[config.mk]
export PLATFORM = asap7
export DESIGN_NAME = cache_rd_arbiter
export DESIGN_NICKNAME = d
export VERILOG_FILES = /design/src/rtl/cache_axi_pkg.sv /design/src/rtl/cache_rd_arbiter_rr_arb2.sv /design/src/rtl/cache_rd_arbiter.sv
export SDC_FILE = /design/constraint.sdc
export NUM_CORES = 1
export LEC_CHECK = 0
export BUFFER_PORTS_ARGS = -buffer_cell BUFx2_ASAP7_75t_R
export CAP_MARGIN = 25
export CORE_AREA = 1 1 10.7 10.9
export CORNER = BC
export CTS_BUF_LIST = BUFx4_ASAP7_75t_R BUFx8_ASAP7_75t_R BUFx16f_ASAP7_75t_R
export DETAILED_ROUTE_END_ITERATION = 8
export DIE_AREA = 0 0 11.7 11.9
export PLACE_DENSITY_LB_ADDON = 0.05
export SLEW_MARGIN = 20
export SYNTH_ARGS = -nofsm -noshare
export SYNTH_HDL_FRONTEND = slang
export SYNTH_SLANG_ARGS = --single-unit
[constraint.sdc]
# times in ps, capacitances in fF
create_clock -name clk -period 170 [get_ports clk]
set_input_delay 8.5 -clock clk [delete_from_list [all_inputs] [get_ports clk]]
set_output_delay 8.5 -clock clk [all_outputs]
set_load 0.5 [all_outputs]
[src/rtl/cache_axi_pkg.sv]
// Shared types and constants for the cache read-path arbiter.
package cache_axi_pkg;

  // Who currently owns the downstream read path.
  typedef enum logic [1:0] {
    NONE   = 2'd0,
    ICACHE = 2'd1,
    DCACHE = 2'd2
  } owner_t;

  // Arbiter FSM states.
  typedef enum logic [1:0] {
    IDLE = 2'd0,
    REQ  = 2'd1,
    DATA = 2'd2
  } arb_state_t;

  // Read request size encodings carried on *_r_type.
  localparam logic [2:0] R_TYPE_B    = 3'd0;
  localparam logic [2:0] R_TYPE_H    = 3'd1;
  localparam logic [2:0] R_TYPE_W    = 3'd2;
  localparam logic [2:0] R_TYPE_LINE = 3'd4;

endpackage

[src/rtl/cache_rd_arbiter_rr_arb2.sv]
// Two-way requester pick: bit 0 = icache, bit 1 = dcache. Grant is one-hot or zero.
module rr_arb2
  import cache_axi_pkg::*;
#(
  parameter int FIXED_PRIO = 0
) (
  input  logic [1:0] req,
  input  owner_t     last_owner,
  output logic [1:0] grant
);

  // A lone requester always wins; a tie goes to dcache under fixed priority,
  // otherwise to whichever side was not served last.
  always_comb begin
    grant = 2'b00;
    if (req == 2'b01) begin
      grant = 2'b01;
    end else if (req == 2'b10) begin
      grant = 2'b10;
    end else if (req == 2'b11) begin
      if ((FIXED_PRIO != 0) || (last_owner != DCACHE)) begin
        grant = 2'b10;
      end else begin
        grant = 2'b01;
      end
    end
  end

endmodule

[src/rtl/cache_rd_arbiter.sv]
// Shares one AXI read request/return path between the icache and dcache refill engines.
// Handshake: a requester holds *_r_req until its *_r_rdy pulse; *_r_rdy is the bridge's
// m_r_rdy steered to the latched owner while in REQ. A return beat moves only in a cycle
// where m_ret_valid and m_r_data_ready are both high; the grant is held until the beat
// carrying m_ret_last moves.
module cache_rd_arbiter
  import cache_axi_pkg::*;
#(
  parameter int ADDR_WIDTH = 32,
  parameter int DATA_WIDTH = 32,
  parameter int FIXED_PRIO = 0
) (
  input  logic                  clk,
  input  logic                  rst,
  // icache side
  input  logic                  i_r_req,
  input  logic [ADDR_WIDTH-1:0] i_r_addr,
  output logic                  i_r_rdy,
  output logic                  i_ret_valid,
  output logic                  i_ret_last,
  output logic [DATA_WIDTH-1:0] i_r_data,
  input  logic                  i_r_data_ready,
  // dcache side
  input  logic                  d_r_req,
  input  logic [ADDR_WIDTH-1:0] d_r_addr,
  input  logic [2:0]            d_r_type,
  output logic                  d_r_rdy,
  output logic                  d_ret_valid,
  output logic                  d_ret_last,
  output logic [DATA_WIDTH-1:0] d_r_data,
  input  logic                  d_r_data_ready,
  // AXI bridge side
  output logic                  m_r_req,
  output logic [ADDR_WIDTH-1:0] m_r_addr,
  output logic [2:0]            m_r_type,
  input  logic                  m_r_rdy,
  input  logic                  m_ret_valid,
  input  logic                  m_ret_last,
  input  logic [DATA_WIDTH-1:0] m_r_data,
  output logic                  m_r_data_ready,
  // status
  output logic                  busy,
  output arb_state_t            state_dbg
);

  arb_state_t            state;
  owner_t                owner;
  owner_t                last_owner;
  logic [ADDR_WIDTH-1:0] addr_q;
  logic [2:0]            type_q;
  logic                  m_r_req_q;
  logic [1:0]            grant;

  rr_arb2 #(
    .FIXED_PRIO(FIXED_PRIO)
  ) u_pick (
    .req       ({d_r_req, i_r_req}),
    .last_owner(last_owner),
    .grant     (grant)
  );

  // Arbitration FSM: latch the winner in IDLE, present it in REQ, stream its beats in DATA.
  always_ff @(posedge clk) begin
    if (rst) begin
      state      <= IDLE;
      owner      <= NONE;
      last_owner <= ICACHE;
      addr_q     <= '0;
      type_q     <= '0;
      m_r_req_q  <= 1'b0;
    end else begin
      case (state)
        IDLE: begin
          if (grant[1]) begin
            owner     <= DCACHE;
            addr_q    <= d_r_addr;
            type_q    <= d_r_type;
            m_r_req_q <= 1'b1;
            state     <= REQ;
          end else if (grant[0]) begin
            owner     <= ICACHE;
            addr_q    <= i_r_addr;
            type_q    <= R_TYPE_LINE;
            m_r_req_q <= 1'b1;
            state     <= REQ;
          end
        end
        REQ: begin
          // Requesters dropping req here do not matter: the latched request completes.
          if (m_r_rdy) begin
            last_owner <= owner;
            m_r_req_q  <= 1'b0;
            state      <= DATA;
          end
        end
        DATA: begin
          if (m_ret_valid && m_r_data_ready && m_ret_last) begin
            owner <= NONE;
            state <= IDLE;
          end
        end
        default: begin
          owner     <= NONE;
          m_r_req_q <= 1'b0;
          state     <= IDLE;
        end
      endcase
    end
  end

  assign m_r_req   = m_r_req_q;
  assign m_r_addr  = addr_q;
  assign m_r_type  = type_q;
  assign busy      = (state != IDLE);
  assign state_dbg = state;

  // Steer the accept pulse and return beats to the owner only; beats outside DATA are dropped.
  always_comb begin
    i_r_rdy        = (state == REQ) && (owner == ICACHE) && m_r_rdy;
    d_r_rdy        = (state == REQ) && (owner == DCACHE) && m_r_rdy;
    i_ret_valid    = 1'b0;
    i_ret_last     = 1'b0;
    i_r_data       = '0;
    d_ret_valid    = 1'b0;
    d_ret_last     = 1'b0;
    d_r_data       = '0;
    m_r_data_ready = 1'b0;
    if (state == DATA) begin
      if (owner == ICACHE) begin
        i_ret_valid    = m_ret_valid;
        i_ret_last     = m_ret_last;
        i_r_data       = m_r_data;
        m_r_data_ready = i_r_data_ready;
      end else if (owner == DCACHE) begin
        d_ret_valid    = m_ret_valid;
        d_ret_last     = m_ret_last;
        d_r_data       = m_r_data;
        m_r_data_ready = d_r_data_ready;
      end
    end
  end

endmodule
==> results of run 1 <==
-- cell type report --
| type | count | area [sq um] | share of cell area |
|---|---|---|---|
| clock buffers | 7 | 1.01 | 0.0148 |
| clock inverters | 1 | 0.0583 | 0.000861 |
| inverters | 68 | 3.00 | 0.0443 |
| multi-input cells | 219 | 23.0 | 0.340 |
| flip-flops and latches | 42 | 12.2 | 0.181 |
| well taps | 72 | 2.10 | 0.0310 |
| repair buffers | 315 | 26.3 | 0.389 |
-- power by group --
part           internal, uW  switching, uW  leakage, uW
Clock                   152            130     0.000892
Combinational           268            206       0.0377
Sequential              436           23.7      0.00671
Total                   855            359       0.0453
-- worst paths after layout --
kind | endpoint | cells past startpoint
min | m_r_addr[20]$_SDFFE_PP0P_ | 4
max | d_ret_last | 5
max reg2reg | m_r_addr[19]$_SDFFE_PP0P_ | 4
min reg2reg | m_r_addr[12]$_SDFFE_PP0P_ | 1
-- critical path, stage by stage, from the launching register on --
cell,delay [ps]
DFFHQNx1_ASAP7_75t_R,41
BUFx3_ASAP7_75t_R,19
AND2x6_ASAP7_75t_R,22
BUFx6f_ASAP7_75t_R,15
AND3x1_ASAP7_75t_R,18
BUFx3_ASAP7_75t_R,13
-- sequential cells by signal, indices dropped and copies added, names as in the netlist --
register / cells
m_r_addr: 32
state_dbg: 2
m_r_req: 1
last_owner: 2
owner: 2
m_r_type: 3
-- kinds of logic (layout without fill, tap and decap cells) --
| group | count (synthesis) | count (layout) | synth area share |
|---|---|---|---|
| AO/OA/AOI/OAI | 93 | 93 | 0.280 |
| buffers and inverters | 101 | 391 | 0.147 |
| flip-flops | 42 | 42 | 0.303 |
| AND/OR/NAND/NOR | 124 | 126 | 0.271 |
-- through the flow --
step | instance area [sq um] | setup TNS [ps] | total power (uW) | hold WS [ps] | setup WS (ps)
finish | 67.8 | -721 | 1210 | 0.784 | -12.1
global route | 67.8 | -1102 | 1250 | 0.399 | -17.9
floorplan | 40.5 | 0 | 729 | 16.3 | 11.3
detailed placement | 57.0 | 0 | 858 | 32.4 | 13.3
CTS | 64.4 | -728 | 1180 | 0.0251 | -12.5
global placement | 57.0 | 0 | 856 | 31.9 | 14.9
-- layout by cell type (no fill, tap or decap), types with 2 or more instances in the layout --
| cell | count |
|---|---|
| AND3x1_ASAP7_75t_R | 81 |
| BUFx6f_ASAP7_75t_R | 8 |
| BUFx12f_ASAP7_75t_R | 8 |
| OR3x1_ASAP7_75t_R | 4 |
| AND2x2_ASAP7_75t_R | 3 |
| AND2x4_ASAP7_75t_R | 5 |
| BUFx2_ASAP7_75t_R | 213 |
| AND2x6_ASAP7_75t_R | 2 |
| AO32x1_ASAP7_75t_R | 2 |
| DFFHQNx1_ASAP7_75t_R | 42 |
| OA21x2_ASAP7_75t_R | 31 |
| OA211x2_ASAP7_75t_R | 22 |
| AOI211x1_ASAP7_75t_R | 20 |
| NOR2x1_ASAP7_75t_R | 3 |
| INVx1_ASAP7_75t_R | 66 |
| NAND2x1_ASAP7_75t_R | 24 |
| AO21x1_ASAP7_75t_R | 14 |
| BUFx4_ASAP7_75t_R | 5 |
| INVx2_ASAP7_75t_R | 3 |
| BUFx3_ASAP7_75t_R | 85 |
-- routing by layer --
layer / GRT usage / vias up
M7: 0 / -
M6: 0 / 0
M5: 0.0524 / 0
M4: 0.0573 / 141
M3: 0.209 / 336
M2: 0.207 / 2218
M1: - / 1793
-- timing repair --
item,4_1_cts,5_1_grt
endpoints found under the hold margin,36,5
pin swaps,1,38
gates resized for setup,63,55
hold buffers,60,5
endpoints found under the setup margin,71,90
setup buffers,5,1
gates cloned,0,13
==> flow_summary_export.csv, run 1 <==
group,metric,value,unit
grt,grt_max_degree,37,
floorplanning,design.core.area,94.0,sq um
clock_network,clk-insertion-delay-late,43,ps
clock_network,htreeDepth,2,
layout,nFillCells,510,
floorplanning,die_w,11.7,um
routing,detail_route.iter0.violations,143,
routing,drc,0,
grt,first_pass_grt_wire_length,1940,um
routing,topRoutingLayerUsed,"M5",
pwr,power.leakage,0.0453,uW
place,gp_congestion,0.588,
timing,finalHoldViolations,0,
routing,postRouteWirelength,1320,um
clock_network,cts.reportedPaths.clkPinSlew,20,ps
layout,diodes,0,
timing,timing.final.setup_violations,71,
floorplanning,io_pins,218,
floorplanning,floorplan.die_area,139,sq um
synthesis,synth.top_cell.area_share,0.303,
clock_network,clkSinkCount,42,
layout,drive_above_1_share,0.604,
floorplanning,floorplan.rows,36,
timing,timing_worst_slew_pin_value,75.0,ps
worst_setup_path,category_of_the_worst_setup_path_capture_point,"output port",
clock_network,cts_inserted_buffers,5,
timing,grt_setup_unrepaired,"yes",
synthesis,yosys_most_used_dff,"DFFHQNx1_ASAP7_75t_R",
grt,overflow,0,
synthesis,asr_flop_ratio_synth,0,
worst_setup_path,critical_path.reg2reg.startpoint,"state_dbg[1]$_SDFFE_PP0P_",
grt,grt_usage,0.107,
worst_setup_path,regToRegSetupSlack,3,ps
timing,final_period_minus_worst_setup_slack,182,ps
worst_setup_path,required_time_reported_for_the_critical_path_endpoint,162,ps
layout,finish.utilization,0.721,
timing,worst_slack,-12.1,ps
timing,timing.slew.headroom,0.765,
pwr,ir_worst_vdd,6320,uV
clock_network,clock_tree_from_tritoncts,"built",
synthesis,library_cells_used_by_synthesis,24,
routing,vias,4488,
routing,routedWlPerCell,1.82,um
synthesis,ys_warn_count,1,
layout,final_nets,759,
place,port-buffer-count,217,
synthesis,synth.cell_area,40.5,sq um
floorplanning,initial_core_util,0.431,
status,result_of_the_run,"complete, but fails checks",
routing,detail_route.first_pass.iterations,2,
timing,timing.fmax,5490,MHz
floorplanning,chipHeight,11.9,um
timing,final_min_period_over_clock_period,1.07,
clock_network,cts-root-to-sink-buffers,2,
routing,wirelength_m2,427,um
status,violated_checks,"setup timing",
synthesis,synthesis.area_per_instance,0.112,sq um
routing,m3_length,596,um
synthesis,post-synth-top-count-cell,"AND3x1_ASAP7_75t_R",
clock_network,cts_root_buf,"BUFx4_ASAP7_75t_R",
synthesis,syn-num-nets,468,
synthesis,synth_top_cells_by_count,"AND3x1_ASAP7_75t_R (82), INVx1_ASAP7_75t_R (66), DFFHQNx1_ASAP7_75t_R (42)",
place,post-dp-hpwl,927,um
worst_setup_path,critical_path.startpoint_type,"register",
worst_hold_path,min-delay-start,"d_r_addr[20]",
timing,final.setup_skew,3.11,ps
grt,first_global_vias,4399,
synthesis,ys_seq_area_frac,0.303,
layout,final_cells,724,
routing,final_antenna_net_count,0,
synthesis,yosys_reg_bits,42,
worst_hold_path,holdCritPathClass,"input port to register",
worst_setup_path,crit_start,"state_dbg[0]$_SDFFE_PP0P_",
worst_setup_path,worstPathArrival,174,ps
routing,m4_length,169,um
worst_setup_path,worstSetupPathType,"register to output port",
routing,drt-vias-per-instance,6.20,
flow_run,maximum_capacitance_violations,0,
worst_setup_path,path_max_fanout,6,
synthesis,netlist_instances,360,
layout,layout-area-overhead-vs-synth,67.4,%
place,placed_cells,632,
timing,finalMaxSlewViolations,0,
synthesis,synthDominantAreaCellType,"DFFHQNx1_ASAP7_75t_R",
pwr,powerDensity,17900,mW/mm^2
synthesis,netlist_top_cells_area,"DFFHQNx1_ASAP7_75t_R (30%), AND3x1_ASAP7_75t_R (18%), AOI211x1_ASAP7_75t_R (8.6%)",
(Power assumes the default switching activity.)
==> inputs of run 2 (changes only) <==
--- a/config.mk
+++ b/config.mk
@@ -5,6 +5,7 @@
 export SDC_FILE = /design/constraint.sdc
 export NUM_CORES = 1
 export LEC_CHECK = 0
+export ABC_AREA = 1
 export BUFFER_PORTS_ARGS = -buffer_cell BUFx2_ASAP7_75t_R
 export CAP_MARGIN = 25
 export CORE_AREA = 1 1 10.7 10.9
==> run 2 against run 1 <==
The flow still finishes with violations (setup timing). Highest routed layer unchanged. Clock skew decreased by 0.93 ps. Critical endpoint is now d_r_data[21]. Global-route usage grew 0.84 points. Routed wire length increased by 7.5%. Largest cell class unchanged. Count of clock-buffer cells in the layout is the same. Sequential power is essentially flat.
==> flow_summary_export.csv, run 2 <==
group,metric,value,unit
layout,layout-area-overhead-vs-synth,73.7,%
timing,finalSetupTns,-944,ps
synthesis,post-synth-top-count-cell,"AND3x1_ASAP7_75t_R",
timing,final_period_minus_worst_setup_slack,186,ps
floorplanning,floorplan.rows,36,
routing,vias,4736,
clock_network,cts.reportedPaths.clkPinSlew,19,ps
synthesis,netlist_top_cells_area,"DFFHQNx1_ASAP7_75t_R (31%), AND3x1_ASAP7_75t_R (23%), OA21x2_ASAP7_75t_R (18%)",
routing,routedWlPerCell,1.86,um
clock_network,clk-insertion-delay-late,41,ps
timing,grt_setup_unrepaired,"yes",
timing,timing.slew.headroom,0.757,
clock_network,clkSinkCount,42,
worst_setup_path,required_time_reported_for_the_critical_path_endpoint,162,ps
pwr,power.leakage,0.0474,uW
timing,finalMaxSlewViolations,0,
status,result_of_the_run,"complete, but fails checks",
worst_hold_path,holdCritPathClass,"input port to register",
floorplanning,chipHeight,11.9,um
pwr,powerDensity,18800,mW/mm^2
synthesis,synth.cell_area,39.9,sq um
layout,largest_register_ff_count,32,
worst_setup_path,regToRegSetupSlack,6,ps
layout,layout.cells.most_common,"BUFx2_ASAP7_75t_R",
timing,timing_worst_slew_pin_value,77.9,ps
layout,layout_common_cells,"BUFx2_ASAP7_75t_R (237), AND3x1_ASAP7_75t_R (103), BUFx3_ASAP7_75t_R (84)",
grt,overflow,0,
clock_network,cts_inserted_buffers,5,
synthesis,ys_seq_area_frac,0.307,
clock_network,clock_tree_from_tritoncts,"built",
grt,first_pass_grt_wire_length,2090,um
worst_setup_path,worstPathArrival,177,ps
pwr,p_total,1310,uW
worst_setup_path,critical_path.startpoint_type,"register",
synthesis,syn-num-nets,474,
timing,worst_slack,-15.7,ps
worst_setup_path,path_max_fanout,7,
layout,diodes,0,
routing,postRouteWirelength,1410,um
floorplanning,io_pins,218,
grt,grt_max_degree,39,
synthesis,netlist_instances,366,
synthesis,synth_top_cells_by_count,"AND3x1_ASAP7_75t_R (103), OA21x2_ASAP7_75t_R (72), INVx1_ASAP7_75t_R (46)",
synthesis,synthDominantAreaCellType,"DFFHQNx1_ASAP7_75t_R",
place,port-buffer-count,217,
timing,timing.final.setup_violations,71,
floorplanning,initial_core_util,0.425,
routing,final_antenna_net_count,0,
routing,drt-vias-per-instance,6.24,
pwr,ir_worst_vdd,7480,uV
status,violated_checks,"setup timing",
layout,finish.utilization,0.739,
floorplanning,design.core.area,94.0,sq um
synthesis,synthesis.area_per_instance,0.109,sq um
clock_network,htreeDepth,2,
synthesis,library_cells_used_by_synthesis,18,
worst_setup_path,worstSetupPathType,"register to output port",
timing,finalHoldViolations,0,
timing,final_min_period_over_clock_period,1.09,
clock_network,cts_root_buf,"BUFx4_ASAP7_75t_R",
layout,final_nets,794,
worst_setup_path,cp_common_cell,"BUFx3_ASAP7_75t_R",
synthesis,synth.top_cell.area_share,0.307,
timing,timing.fmax,5380,MHz
place,post-dp-hpwl,939,um
floorplanning,die_w,11.7,um
routing,detail_route.iter0.violations,52,
worst_setup_path,cp_peak_stage_delay,41,ps
place,gp_congestion,0.550,
flow_run,maximum_capacitance_violations,0,
synthesis,yosys_reg_bits,42,
worst_setup_path,category_of_the_worst_setup_path_capture_point,"output port",
synthesis,asr_flop_ratio_synth,0,
worst_setup_path,cp_cell_sequence,"BUFx3, INVx4, NOR2x2, BUFx6f, AND3x1, BUFx3",
worst_setup_path,slowest_stage,"DFFHQNx1_ASAP7_75t_R",
grt,grt_usage,0.115,
routing,detail_route.first_pass.iterations,3,
timing,final.setup_skew,2.18,ps
clock_network,cts-root-to-sink-buffers,2,
routing,drc,0,
layout,drive_above_1_share,0.646,
synthesis,ys_warn_count,1,
grt,first_global_vias,4552,
synthesis,yosys_most_used_dff,"DFFHQNx1_ASAP7_75t_R",
floorplanning,floorplan.die_area,139,sq um
run 2: cell count changes after synthesis, sizes merged, moves of 19 or more:
| cell | before | now |
|---|---|---|
| AND3 | 82 | 103 |
| OA211 | 22 | 0 |
| AO21 | 14 | 35 |
| OA21 | 31 | 72 |
| INV | 68 | 49 |
| AOI211 | 20 | 0 |
run 2: cells by family (layout without fill, tap and decap cells):
kind of cell / count (synthesis) / after routing / share of synthesized area
AO/OA/AOI/OAI: 118 / 118 / 0.293
buffers and inverters: 83 / 403 / 0.121
flip-flops: 42 / 42 / 0.307
AND/OR/NAND/NOR: 123 / 124 / 0.279
run 2: worst paths after layout:
| kind | startpoint | end | cells past startpoint |
|---|---|---|---|
| worst max-delay path | state_dbg[0]$_SDFFE_PP0P_ | d_r_data[21] | 6 |
| worst min-delay path | d_r_addr[17] | m_r_addr[17]$_SDFFE_PP0P_ | 4 |
| worst max register to register | state_dbg[1]$_SDFFE_PP0P_ | m_r_addr[31]$_SDFFE_PP0P_ | 8 |
| worst min register to register | last_owner[0]$_SDFFE_PP1P_ | last_owner[0]$_SDFFE_PP1P_ | 1 |
run 2: timing repair:
action                                  in CTS  in global routing
endpoints found under the hold margin       40                 11
hold buffers                                72                 11
setup buffers                                6                  5
pin swaps                                   23                 22
endpoints found under the setup margin      71                 71
cloned                                      11                  6
gates resized for setup                     78                 43
run 2: per-stage QoR:
step | std cells | instance area (sq um) | setup slack (ps) | hold slack [ps]
floorplan | 366 | 39.9 | 3.83 | 20.3
global placement | 640 | 57.3 | 14.6 | 23.9
detailed placement | 640 | 57.3 | 13.3 | 24.1
CTS | 737 | 66.6 | -15.2 | 0.00899
global route | 759 | 69.4 | -20.9 | 0.144
finish | 759 | 69.4 | -15.7 | 0.543
run 2: routing by layer:
metal | wire (um) | global-route usage | vias to the layer above | share of wire
M1 | - | - | 1879 | -
M7 | 0 | 0 | - | 0
M3 | 643 | 0.235 | 404 | 0.45
M2 | 453 | 0.229 | 2327 | 0.32
M6 | 0 | 0 | 0 | 0
M5 | 132 | 0.0478 | 0 | 0.093
M4 | 183 | 0.0500 | 126 | 0.13
run 2: layout make-up:
| class | instances | area [sq um] |
|---|---|---|
| clock buffers | 7 | 0.787 |
| clock inverters | 1 | 0.117 |
| fillers | 525 | 24.6 |
| inverters | 49 | 2.33 |
| multi-input cells | 242 | 23.2 |
| flip-flops and latches | 42 | 12.2 |
| well taps | 72 | 2.10 |
| repair buffers | 346 | 28.6 |
run 2: critical path, delay by kind of cell, from the launching register on:
family | cells | cell delay, ps
simple gates | 2 | 36
buf+inv | 4 | 57
flops | 1 | 41
run 2: report_power, final:
group	internal (uW)	switching, uW
logic	343	254
clock network	117	130
registers	445	16.3
total	905	401
==> inputs of run 3 (changes only) <==
--- a/config.mk
+++ b/config.mk
@@ -8,11 +8,13 @@
 export ABC_AREA = 1
 export BUFFER_PORTS_ARGS = -buffer_cell BUFx2_ASAP7_75t_R
 export CAP_MARGIN = 25
-export CORE_AREA = 1 1 10.7 10.9
+export CELL_PAD_IN_SITES_DETAIL_PLACEMENT = 0
+export CELL_PAD_IN_SITES_GLOBAL_PLACEMENT = 1
+export CORE_AREA = 1 1 12.7 12.9
 export CORNER = BC
 export CTS_BUF_LIST = BUFx4_ASAP7_75t_R BUFx8_ASAP7_75t_R BUFx16f_ASAP7_75t_R
 export DETAILED_ROUTE_END_ITERATION = 8
-export DIE_AREA = 0 0 11.7 11.9
+export DIE_AREA = 0 0 13.7 13.9
 export PLACE_DENSITY_LB_ADDON = 0.05
 export SLEW_MARGIN = 20
 export SYNTH_ARGS = -nofsm -noshare
==> run 3 against run 2 <==
The flow still finishes with violations (setup timing). Via count shrank 0.84%. Critical path type unchanged. Critical endpoint is now i_r_data[21]. Sequential power is essentially flat. Core utilization decreased by 22 points. Global-route usage decreased by 2.2 points. Routed wire length grew 3.8%. Largest power group unchanged. Worst setup slack got worse by 5.9 ps. Critical path depth grew 1. Register-to-register slack better by 2 ps. Total power shrank 2.3%.
==> flow_summary_export.csv, run 3 (synthesis gave the netlist of run 2 again) <==
group,metric,value,unit
status,result_of_the_run,"complete, but fails checks",
status,violated_checks,"setup timing",
worst_hold_path,worst_hold_path.num_cells,4,
timing,timing.fmax,5220,MHz
worst_setup_path,critical_path.reg2reg.startpoint,"state_dbg[1]$_SDFFE_PP0P_",
timing,grt_setup_unrepaired,"yes",
routing,final_antenna_net_count,0,
worst_setup_path,path_max_fanout,10,
worst_setup_path,cp_peak_stage_delay,42,ps
worst_setup_path,slowest_stage,"DFFHQNx1_ASAP7_75t_R",
worst_setup_path,worstSetupPathType,"register to output port",
layout,final_cells,787,
worst_setup_path,rr_worst_depth,8,
timing,final_min_period_over_clock_period,1.13,
pwr,p_total,1280,uW
pwr,power.leakage,0.0469,uW
worst_setup_path,required_time_reported_for_the_critical_path_endpoint,162,ps
grt,grt_max_degree,36,
floorplanning,initial_core_util,0.295,
layout,largest_register_ff_count,32,
routing,vias,4696,
clock_network,clk-insertion-delay-late,43,ps
timing,timing_worst_slew_pin_value,47.8,ps
layout,layout_common_cells,"BUFx2_ASAP7_75t_R (269), AND3x1_ASAP7_75t_R (103), OA21x2_ASAP7_75t_R (72)",
worst_setup_path,cp_cell_sequence,"BUFx3, INVx3, NOR2x2, BUFx6f, BUFx6f, AND3x1, BUFx2",
worst_setup_path,critical_path.startpoint_type,"register",
clock_network,clock_tree_from_tritoncts,"built",
grt,overflow,0,
clock_network,cts_inserted_buffers,5,
routing,drt-vias-per-instance,5.97,
worst_hold_path,min-delay-start,"rst",
layout,drive_above_1_share,0.650,
place,post-dp-hpwl,1040,um
pwr,powerDensity,18200,mW/mm^2
place,port-buffer-count,217,
routing,routedWlPerCell,1.87,um
grt,grt_usage,0.0926,
timing,final.setup_skew,3.16,ps
floorplanning,chipHeight,13.9,um
clock_network,cts.reportedPaths.clkPinSlew,22,ps
layout,layout-area-overhead-vs-synth,75.7,%
worst_setup_path,path_depth,7,
worst_setup_path,r2r_end,"m_r_addr[24]$_SDFFE_PP0P_",
timing,final_period_minus_worst_setup_slack,192,ps
routing,postRouteWirelength,1470,um
timing,timing.slew.headroom,0.851,
worst_setup_path,regToRegSetupSlack,8,ps
routing,detail_route.first_pass.iterations,3,
routing,detail_route.iter0.violations,44,
flow_run,maximum_capacitance_violations,0,
grt,first_global_vias,4705,
grt,first_pass_grt_wire_length,2310,um
clock_network,clkSinkCount,42,
layout,diodes,0,
clock_network,cts-root-to-sink-buffers,2,
worst_setup_path,category_of_the_worst_setup_path_capture_point,"output port",
layout,nFillCells,830,
floorplanning,floorplan.die_area,190,sq um
worst_setup_path,critical-path-top-delay-family,"buffers and inverters",
timing,timing.final.setup_violations,71,
floorplanning,floorplan.rows,43,
layout,final_nets,808,
floorplanning,design.core.area,135,sq um
clock_network,cts_root_buf,"BUFx4_ASAP7_75t_R",
worst_setup_path,worstPathArrival,183,ps
worst_setup_path,crit_start,"state_dbg[0]$_SDFFE_PP0P_",
worst_hold_path,holdCritPathClass,"input port to register",
pwr,ir_worst_vdd,4490,uV
place,cell_area_after_placement,57.9,sq um
timing,finalHoldViolations,0,
floorplanning,die_w,13.7,um
worst_setup_path,path_buf_inv,5,
layout,layout.cells.most_common,"BUFx2_ASAP7_75t_R",
clock_network,htreeDepth,2,
layout,stdcell_area,70.2,sq um
worst_setup_path,setup.worst_path.end,"i_r_data[21]",
worst_setup_path,cp_common_cell,"BUFx6f_ASAP7_75t_R",
place,gp_congestion,0.552,
routing,drc,0,
floorplanning,io_pins,218,
place,placed_cells,656,
timing,finalMaxSlewViolations,0,
timing,worst_slack,-21.7,ps
-- run 3: changes by cell type in the layout (fill, tap and decap cells not counted), moves of 2 or more --
cell                before  now
BUFx2_ASAP7_75t_R      237  269
NOR2x2_ASAP7_75t_R       5    3
BUFx6f_ASAP7_75t_R      21   18
INVx2_ASAP7_75t_R        3    5
BUFx3_ASAP7_75t_R       84   70
-- run 3: stage by stage --
step	util	TNS [ps]	hold WS, ps	worst slack (ps)
6_report	0.518	-1367	0.740	-21.7
5_1_grt	0.518	-1786	0.407	-27.8
2_1_floorplan	-	0	20.3	3.83
4_1_cts	0.511	-1468	0.393	-22.7
3_3_place_gp	0.428	0	24.4	17.5
3_5_place_dp	0.428	0	24.5	15.8
-- run 3: cell type report --
| cell class | instances | area, sq um | share of cell area |
|---|---|---|---|
| Timing Repair Buffer | 361 | 29.2 | 0.416 |
| Multi-Input combinational cell | 241 | 23.0 | 0.327 |
| Sequential cell | 42 | 12.2 | 0.175 |
| Tap cell | 86 | 2.51 | 0.0357 |
| Inverter | 49 | 2.32 | 0.0330 |
| Clock buffer | 5 | 0.510 | 0.00727 |
| Clock inverter | 3 | 0.437 | 0.00623 |
-- run 3: layer usage --
layer / routed length (um) / part of all wire / GRT usage / vias to the layer above
M5: 114 / 0.078 / 0.0395 / 0
M7: 0 / 0 / 0 / -
M1: - / - / - / 1906
M2: 558 / 0.38 / 0.193 / 2329
M4: 129 / 0.088 / 0.0363 / 132
M6: 0 / 0 / 0 / 0
M3: 666 / 0.45 / 0.184 / 329
-- run 3: report_power, final --
part	switching [uW]	internal, uW
sequential	16.1	445
combinational	250	346
clock	138	80.6
total	405	871
-- run 3: what timing repair did --
action / in CTS / in global routing
hold buffers: 98 / 1
pin swaps: 24 / 11
endpoints found under the hold margin: 41 / 1
setup buffers: 9 / 3
setup endpoints to repair: 71 / 71
gates cloned: 9 / 3
gates resized for setup: 78 / 15
-- run 3: worst min path at each step --
stage,to
finish,m_r_req$_SDFFE_PP0P_
global route,m_r_type[1]$_SDFFE_PP0P_
CTS,m_r_req$_SDFFE_PP0P_
detailed placement,m_r_req$_SDFFE_PP0P_
global placement,m_r_req$_SDFFE_PP0P_
floorplan,state_dbg[0]$_SDFFE_PP0P_
-- run 3: worst reg2reg max path: stages (launching register included) --
cell and delay [ps]:
DFFHQNx1_ASAP7_75t_R 41, BUFx3_ASAP7_75t_R 16, AND2x4_ASAP7_75t_R 16, INVx3_ASAP7_75t_R 7, NOR2x2_ASAP7_75t_R 10, INVx2_ASAP7_75t_R 13
BUFx6f_ASAP7_75t_R 19, AO21x1_ASAP7_75t_R 18, OA21x2_ASAP7_75t_R 15
